File: config.mk
export PLATFORM = ihp-sg13g2
export DESIGN_NAME = pipeline_stall_ctrl_flat
export DESIGN_NICKNAME = d
export VERILOG_FILES = /design/src/rtl/pipeline_stall_ctrl_if.sv /design/src/rtl/pipeline_stall_ctrl.sv /design/src/flat_wrapper.sv
export SDC_FILE = /design/constraint.sdc
export NUM_CORES = 1
export LEC_CHECK = 0
export BUFFER_PORTS_ARGS = -buffer_cell sg13g2_buf_2
export CAP_MARGIN = 20
export CORE_AREA = 18 18 147 99
export CTS_CLUSTER_DIAMETER = 100
export DETAILED_ROUTE_END_ITERATION = 6
export DIE_AREA = 0 0 165 117
export SLEW_MARGIN = 40
export SYNTH_ARGS = -nofsm -noshare
export SYNTH_HDL_FRONTEND = slang
export SYNTH_SLANG_ARGS = --single-unit
File: constraint.sdc
create_clock -name clk -period 2.65 [get_ports clk]
set_input_delay 0.53 -clock clk [delete_from_list [all_inputs] [get_ports clk]]
set_output_delay 0.53 -clock clk [all_outputs]
set_load 0.02 [all_outputs]
File: src/rtl/pipeline_stall_ctrl_if.sv
// Hazard inputs and per-stage pipeline controls of the stall controller.
// master = pipeline/hazard side, slave = stall controller.
interface pipeline_stall_ctrl_if #(
  parameter int CNT_W = 16
);
  logic             LoadSlot;
  logic             BranchSlot;
  logic             IF_Conflict;
  logic             Mem_Ready;
  logic             PC_Write;
  logic             PC_SelBranch;
  logic             IFID_Write;
  logic             IFID_Flush;
  logic             IDEXE_Flush;
  logic             Pipe_Freeze;
  logic [CNT_W-1:0] Bubble_Count;
  logic [CNT_W-1:0] Flush_Count;
  logic             Timeout_Err;

  // Level signals, no valid/ready: every input is sampled every cycle and
  // every control output is meaningful every cycle.
  modport master (
    output LoadSlot, BranchSlot, IF_Conflict, Mem_Ready,
    input  PC_Write, PC_SelBranch, IFID_Write, IFID_Flush, IDEXE_Flush,
           Pipe_Freeze, Bubble_Count, Flush_Count, Timeout_Err
  );

  modport slave (
    input  LoadSlot, BranchSlot, IF_Conflict, Mem_Ready,
    output PC_Write, PC_SelBranch, IFID_Write, IFID_Flush, IDEXE_Flush,
           Pipe_Freeze, Bubble_Count, Flush_Count, Timeout_Err
  );
endinterface

File: src/rtl/pipeline_stall_ctrl.sv
// Stall/flush/freeze controller for a 5-stage pipeline: Mealy controls from
// hazards, a memory-wait/load-hold FSM and saturating debug counters.
module pipeline_stall_ctrl #(
  parameter int CNT_W    = 16,
  parameter int MAX_WAIT = 15,
  parameter int WAIT_W   = 4
) (
  input  logic                 clk,
  input  logic                 rst,
  pipeline_stall_ctrl_if.slave bus,
  output logic [1:0]           state_dbg_o
);

  typedef enum logic [1:0] {
    RUN       = 2'd0,
    MEM_WAIT  = 2'd1,
    LOAD_HOLD = 2'd2
  } state_t;

  state_t              state_q, state_d;
  logic [WAIT_W-1:0]   wait_q, wait_d;
  logic [CNT_W-1:0]    bubble_q, bubble_d;
  logic [CNT_W-1:0]    flush_q, flush_d;
  logic                timeout_q, timeout_d;

  logic pc_we, pc_sel, ifid_we, ifid_fl, idexe_fl, freeze;
  logic bubble_inc, flush_inc, apply_rows;

  always_comb begin
    pc_we      = 1'b1;
    pc_sel     = 1'b0;
    ifid_we    = 1'b1;
    ifid_fl    = 1'b0;
    idexe_fl   = 1'b0;
    freeze     = 1'b0;
    state_d    = RUN;
    wait_d     = '0;
    timeout_d  = timeout_q;
    bubble_inc = 1'b0;
    flush_inc  = 1'b0;
    apply_rows = 1'b0;

    if (!bus.Mem_Ready) begin
      if (state_q != MEM_WAIT) begin
        freeze  = 1'b1;
        pc_we   = 1'b0;
        ifid_we = 1'b0;
        state_d = MEM_WAIT;
        wait_d  = WAIT_W'(1);
      end else if (wait_q < WAIT_W'(MAX_WAIT)) begin
        freeze  = 1'b1;
        pc_we   = 1'b0;
        ifid_we = 1'b0;
        state_d = MEM_WAIT;
        wait_d  = wait_q + WAIT_W'(1);
      end else begin
        // Forced release: let the pipeline move and flag the stuck access.
        timeout_d = 1'b1;
      end
    end else begin
      apply_rows = 1'b1;
    end

    // The load that caused LOAD_HOLD has already been bubbled once.
    if (apply_rows) begin
      if (bus.BranchSlot) begin
        pc_sel    = 1'b1;
        ifid_fl   = 1'b1;
        idexe_fl  = 1'b1;
        flush_inc = 1'b1;
      end else if (bus.LoadSlot && state_q != LOAD_HOLD) begin
        pc_we      = 1'b0;
        ifid_we    = 1'b0;
        idexe_fl   = 1'b1;
        bubble_inc = 1'b1;
        state_d    = LOAD_HOLD;
      end else if (bus.IF_Conflict) begin
        pc_we      = 1'b0;
        ifid_fl    = 1'b1;
        bubble_inc = 1'b1;
      end
    end

    bubble_d = (bubble_inc && bubble_q != '1) ? bubble_q + CNT_W'(1) : bubble_q;
    flush_d  = (flush_inc && flush_q != '1) ? flush_q + CNT_W'(1) : flush_q;

    // Reset forces the pipeline to flush, independent of the clock.
    if (!rst) begin
      pc_we    = 1'b0;
      pc_sel   = 1'b0;
      ifid_we  = 1'b0;
      ifid_fl  = 1'b1;
      idexe_fl = 1'b1;
      freeze   = 1'b0;
    end
  end

  always_ff @(posedge clk or negedge rst) begin
    if (!rst) begin
      state_q   <= RUN;
      wait_q    <= '0;
      bubble_q  <= '0;
      flush_q   <= '0;
      timeout_q <= 1'b0;
    end else begin
      state_q   <= state_d;
      wait_q    <= wait_d;
      bubble_q  <= bubble_d;
      flush_q   <= flush_d;
      timeout_q <= timeout_d;
    end
  end

  assign bus.PC_Write     = pc_we;
  assign bus.PC_SelBranch = pc_sel;
  assign bus.IFID_Write   = ifid_we;
  assign bus.IFID_Flush   = ifid_fl;
  assign bus.IDEXE_Flush  = idexe_fl;
  assign bus.Pipe_Freeze  = freeze;
  assign bus.Bubble_Count = bubble_q;
  assign bus.Flush_Count  = flush_q;
  assign bus.Timeout_Err  = timeout_q;
  assign state_dbg_o      = state_q;

endmodule

File: src/flat_wrapper.sv
// flat-port wrapper written by rule: the top's interface ports become plain ports
module pipeline_stall_ctrl_flat 
#(
  parameter int CNT_W    = 16,
  parameter int MAX_WAIT = 15,
  parameter int WAIT_W   = 4
)
  (clk, rst, state_dbg_o, bus_LoadSlot, bus_BranchSlot, bus_IF_Conflict, bus_Mem_Ready, bus_PC_Write, bus_PC_SelBranch, bus_IFID_Write, bus_IFID_Flush, bus_IDEXE_Flush, bus_Pipe_Freeze, bus_Bubble_Count, bus_Flush_Count, bus_Timeout_Err);
  pipeline_stall_ctrl_if #(.CNT_W(CNT_W)) bus_i ();
  input  logic clk;
  input  logic rst;
  output logic [1:0] state_dbg_o;
  input wire logic [$bits(bus_i.LoadSlot)-1:0] bus_LoadSlot;
  input wire logic [$bits(bus_i.BranchSlot)-1:0] bus_BranchSlot;
  input wire logic [$bits(bus_i.IF_Conflict)-1:0] bus_IF_Conflict;
  input wire logic [$bits(bus_i.Mem_Ready)-1:0] bus_Mem_Ready;
  output wire logic [$bits(bus_i.PC_Write)-1:0] bus_PC_Write;
  output wire logic [$bits(bus_i.PC_SelBranch)-1:0] bus_PC_SelBranch;
  output wire logic [$bits(bus_i.IFID_Write)-1:0] bus_IFID_Write;
  output wire logic [$bits(bus_i.IFID_Flush)-1:0] bus_IFID_Flush;
  output wire logic [$bits(bus_i.IDEXE_Flush)-1:0] bus_IDEXE_Flush;
  output wire logic [$bits(bus_i.Pipe_Freeze)-1:0] bus_Pipe_Freeze;
  output wire logic [$bits(bus_i.Bubble_Count)-1:0] bus_Bubble_Count;
  output wire logic [$bits(bus_i.Flush_Count)-1:0] bus_Flush_Count;
  output wire logic [$bits(bus_i.Timeout_Err)-1:0] bus_Timeout_Err;
  assign bus_i.LoadSlot = bus_LoadSlot;
  assign bus_i.BranchSlot = bus_BranchSlot;
  assign bus_i.IF_Conflict = bus_IF_Conflict;
  assign bus_i.Mem_Ready = bus_Mem_Ready;
  assign bus_PC_Write = bus_i.PC_Write;
  assign bus_PC_SelBranch = bus_i.PC_SelBranch;
  assign bus_IFID_Write = bus_i.IFID_Write;
  assign bus_IFID_Flush = bus_i.IFID_Flush;
  assign bus_IDEXE_Flush = bus_i.IDEXE_Flush;
  assign bus_Pipe_Freeze = bus_i.Pipe_Freeze;
  assign bus_Bubble_Count = bus_i.Bubble_Count;
  assign bus_Flush_Count = bus_i.Flush_Count;
  assign bus_Timeout_Err = bus_i.Timeout_Err;
  pipeline_stall_ctrl #(.CNT_W(CNT_W), .MAX_WAIT(MAX_WAIT), .WAIT_W(WAIT_W)) u_core (.clk(clk), .rst(rst), .bus(bus_i), .state_dbg_o(state_dbg_o));
endmodule
### Word level (Yosys, flattened, before mapping)

Index checks and enable logic that the tools add are counted.

* add/subtract/negate cells: 3
* magnitude comparators: 1
* equality and inequality tests: 4
* mux-type cells: 40
* bitwise operators: 3
* reduce and logical (&&, ||, !) cells: 4

Operator list (count)
* 16-bit by 1-bit adder with 16-bit output (second input constant): 2
* 1-bit 2-to-1 mux: 32
* 16-bit != test (second input constant): 2
* 4-bit 2-to-1 mux: 3
* 2-bit 2-to-1 mux: 5
* 4-bit by 1-bit adder with 4-bit output (second input constant): 1
* 4-bit < comparator (second input constant): 1
* 1-bit logical AND: 3
* 1-bit NOT: 3
* 3-bit AND reduction: 1
* 2-bit by 1-bit != test with 1-bit output (second input constant): 1
* 2-bit != test (second input constant): 1

* flip-flop bits (word level): 39
* input bits: 6
* output and inout port bits: 41
* logic and storage cells: 60

### Longest topological paths before layout

* depth after elaboration: 9
* gate-level depth with buffers: 5
* mapped depth without buffers: 5

### Worst setup path after synthesis

No wires, ideal clock.

* kind: input port to output port
* start point: in bus_LoadSlot
* end point: out bus_PC_Write
* arrival time: 0.949 ns
* data required time: 2.120 ns
* slack: 1.171 ns
* stages: 3
* path buffers: 0
* cells stage by stage: a21oi_1 nor2_1 nor2_1

* word-level cells in the longest chain between the ends: 5

Ends and longest elaborated chain
* from (decl): RTL line flat_wrapper.sv:13 `input wire logic [$bits(bus_i.LoadSlot)-1:0] bus_LoadSlot;`
* 1-bit logical AND: RTL line pipeline_stall_ctrl.sv:71 `end else if (bus.LoadSlot && state_q != LOAD_HOLD) begin`
* 1-bit 2-to-1 mux: RTL line pipeline_stall_ctrl.sv:71
* 1-bit 2-to-1 mux: RTL line pipeline_stall_ctrl.sv:66 `if (bus.BranchSlot) begin`
* 1-bit 2-to-1 mux: RTL line pipeline_stall_ctrl.sv:65 `if (apply_rows) begin`
* 1-bit 2-to-1 mux: RTL line pipeline_stall_ctrl.sv:88 `if (!rst) begin`
* to (decl): RTL line flat_wrapper.sv:17 `output wire logic [$bits(bus_i.PC_Write)-1:0] bus_PC_Write;`

Every way passes these cells.

### Worst setup path after layout

* start point: reg u_core.wait_q[0]
* end point: out bus_PC_Write

* word-level cells in the longest chain between the ends: 9

Ends and longest elaborated chain
* from (decl): RTL line pipeline_stall_ctrl.sv:21 `logic [WAIT_W-1:0] wait_q, wait_d;`
* from (signal assigned): RTL line pipeline_stall_ctrl.sv:107 `wait_q <= wait_d;`
* 4-bit < comparator *: RTL line pipeline_stall_ctrl.sv:50 `end else if (wait_q < WAIT_W'(MAX_WAIT)) begin`
* 1-bit 2-to-1 mux *: RTL line pipeline_stall_ctrl.sv:50
* 1-bit 2-to-1 mux *: RTL line pipeline_stall_ctrl.sv:44 `if (state_q != MEM_WAIT) begin`
* 1-bit 2-to-1 mux *: RTL line pipeline_stall_ctrl.sv:43 `if (!bus.Mem_Ready) begin`
* 1-bit 2-to-1 mux: RTL line pipeline_stall_ctrl.sv:77 `end else if (bus.IF_Conflict) begin`
* 1-bit 2-to-1 mux: RTL line pipeline_stall_ctrl.sv:71
* 1-bit 2-to-1 mux: RTL line pipeline_stall_ctrl.sv:66
* 1-bit 2-to-1 mux *: RTL line pipeline_stall_ctrl.sv:65
* 1-bit 2-to-1 mux *: RTL line pipeline_stall_ctrl.sv:88

Mark *: on every way between the ends. The rest lies on a longest branch, timed or not.

==> reports/results.ini <==
[status]
status = completed

[sta]
fmax_ghz = 0.590
rsz0062_at_grt = false
relSlewSlack_pct = 85.3
tightest_slew_ns = 0.369
setup-violations-final = 0
post-route-period-util_pct = 64.0
finClkSkew_ns = 0.00645
hold_ws_ns = 0.281
finalHoldViolations = 0
worst_slack_ns = 0.954
period_minus_slack_ns = 1.70
slew_viol_final = 0
fanout_violations = 0
setup_tns_ns = 0

[route]
wl_metal2_um = 3510
drtIter0Drc = 63
vias_per_cell = 5.90
wl_metal4_um = 4
top_layer_used = Metal4
ant_nets = 0
wl_metal3_um = 2980
vias = 1480
drt-total-wl_um = 6490
wl_per_cell_um = 25.9
drc_errors = 0
dr.pass1.iters = 4

[floorplanning]
ios = 47
start_util_pct = 33.4
die_y_um = 117
std_cell_rows = 21
die_x_um = 165
tapCellCount = 0
dieArea_sq_um = 19300
coreArea_sq_um = 10200

[placed_design]
postPlaceCellArea_sq_um = 3870
place_hpwl_um = 5120
post-place-ws_ns = 0.939
place.gp.congestion = 0.486
portBuffers = 46

[worst_hold_path]
hold_class = reg -> reg
min_path_cells = 1

[clock_tree]
cts_buffers = 9
ctsHoldBuffers = 0
numClockSinks = 39
clock_latency_ns = 0.23
clockBufferDepth = 2
cts-root-buf = buf_4
cts_tree = built
htreeDepth = 3
post_cts_resize_count = 0
path_clk_slew_ns = 0.04
cts_setup_buffers = 0

[setup_path]
worstSetupPathType = reg -> out
critPathMostFrequentCell = nor2_1
ff2ff_path_depth = 5
cp_slowest_stage_delay_ns = 0.22
cp_cell_sequence = nand3_1, nor2_1, a21oi_1, nand2b_1, nor2_1, buf_2
critPathSlowestCell = dfrbpq_1
cp.required_ns = 2.12
cp-start-kind = register
cp_max_fo = 4
critPathCaptureType = output pin
worstPathArrival_ns = 1.17

[synth]
syn_inst = 189
synth.distinct_cells = 27
synth_top_area_share_pct = 56.1
synth_top_cell_by_area = dfrbpq_1
postSynthAreaPerCell_sq_um = 18.0
seq_area_frac_synth_pct = 56.1
ys_warn_count = 1
synth_seq_cells = 39
yosys-top-cells-area = dfrbpq_1 56%, xnor2_1 4.3%, a21oi_1 4.0%
syn_nets = 195
syn_area_sq_um = 3410

[run]
max_cap_violations = 0

[global_routing]
grt_usage_pct = 4.82
first_global_vias = 1606
overflow = 0
antenna_found_initial = 0
grt_max_degree = 9
grt_pass1_wl_um = 10200

[final_layout]
nNetsFinal = 258
final_util_pct = 39.2
fin_area_sq_um = 4000
areaGrowthSynthToFinish_pct = 17.5
drive_above_1_share_pct = 24.3
antenna_cells = 0

[power]
leakage_nw = 403
pwr_density_cell_nw_per_um2 = 372
ir_drop_mv = 2.27

## critical path: cells and delay by family (launching register included)
kind / cells / cell delay (ns)
AND/OR/NAND/NOR: 4 / 0.47
flip-flops: 1 / 0.22
AO/OA/AOI/OAI: 1 / 0.14
buffers and inverters: 1 / 0.11
## cells in the final DEF (no fill, tap or decap), types with 7 or more instances in the layout
cell type   n
a21oi_1    15
buf_2      46
buf_4       9
dfrbpq_1   39
inv_1      14
nand2_1    16
nand2b_1    8
nand3_1     9
nand4_1     7
nor2_1     18
xnor2_1    10
## per-stage QoR
| step | power, mW | std cells |
|---|---|---|
| after floorplan | 1.12 | 189 |
| after global placement | 1.24 | 241 |
| after detailed placement | 1.25 | 241 |
| after CTS | 1.51 | 251 |
| after global routing | 1.56 | 251 |
| final | 1.49 | 251 |
## layer usage
layer | GRT usage, % | vias to the layer above
Metal1 | - | 810
Metal2 | 11.1 | 668
Metal3 | 8.40 | 2
Metal4 | 0 | 0
Metal5 | 0 | -
## synth_stat cells
cell / count
a21o_1: 3
a21oi_1: 15
a221oi_1: 1
a22oi_1: 2
and2_1: 6
and2_2: 1
and3_1: 3
and3_2: 1
and4_1: 5
and4_2: 1
dfrbpq_1: 39
inv_1: 13
mux2_1: 4
mux2_2: 1
nand2_1: 16
nand2b_1: 8
nand3_1: 9
nand4_1: 7
nor2_1: 18
nor2b_1: 6
nor3_1: 6
nor4_1: 1
nor4_2: 2
o21ai_1: 4
or2_1: 1
xnor2_1: 10
xor2_1: 6
## report_power, final
part	internal (mW)	switching, mW
sequential	0.916	0.0763
combinational	0.107	0.133
clock	0.126	0.133
total	1.15	0.342
## final timing paths
check / start / endpoint / slack, ns
worst max-delay path: u_core.wait_q[0]$_DFF_PN0_ / bus_PC_Write / 0.95
worst min-delay path: u_core.bus.Timeout_Err$_DFFE_PN0P_ / u_core.bus.Timeout_Err$_DFFE_PN0P_ / 0.28
worst max register to register: u_core.bus.Flush_Count[1]$_DFFE_PN0P_ / u_core.bus.Flush_Count[10]$_DFFE_PN0P_ / 1.19
worst min register to register: u_core.bus.Timeout_Err$_DFFE_PN0P_ / u_core.bus.Timeout_Err$_DFFE_PN0P_ / 0.28
max in group asynchronous: rst / u_core.bus.Flush_Count[7]$_DFFE_PN0P_ / 1.47
min in group asynchronous: rst / u_core.state_dbg_o[0]$_DFF_PN0_ / 0.52
## area by class of cell
| class | count | area (sq um) |
|---|---|---|
| Fill cell | 649 | 6210 |
| Sequential cell | 39 | 1910 |
| Multi-Input combinational cell | 137 | 1430 |
| Timing Repair Buffer | 52 | 461 |
| Clock buffer | 9 | 131 |
| Inverter | 13 | 70.8 |
| Clock inverter | 1 | 5.44 |
## sequential cells by signal, summed over array words and instances, names as in the netlist
signal / count
u_core.bus.Bubble_Count: 16
u_core.bus.Flush_Count: 16
u_core.bus.Timeout_Err: 1
u_core.state_dbg_o: 2
u_core.wait_q: 4
## cells by family after synthesis
kind of cell,Yosys count,synth area share (%)
compound gates,25,7.24
buf+inv,13,2.08
mux,5,2.72
xor+xnor,16,6.82
simple gates,91,25.1
flops,39,56.1
Power figures use the tool's default switching activity.
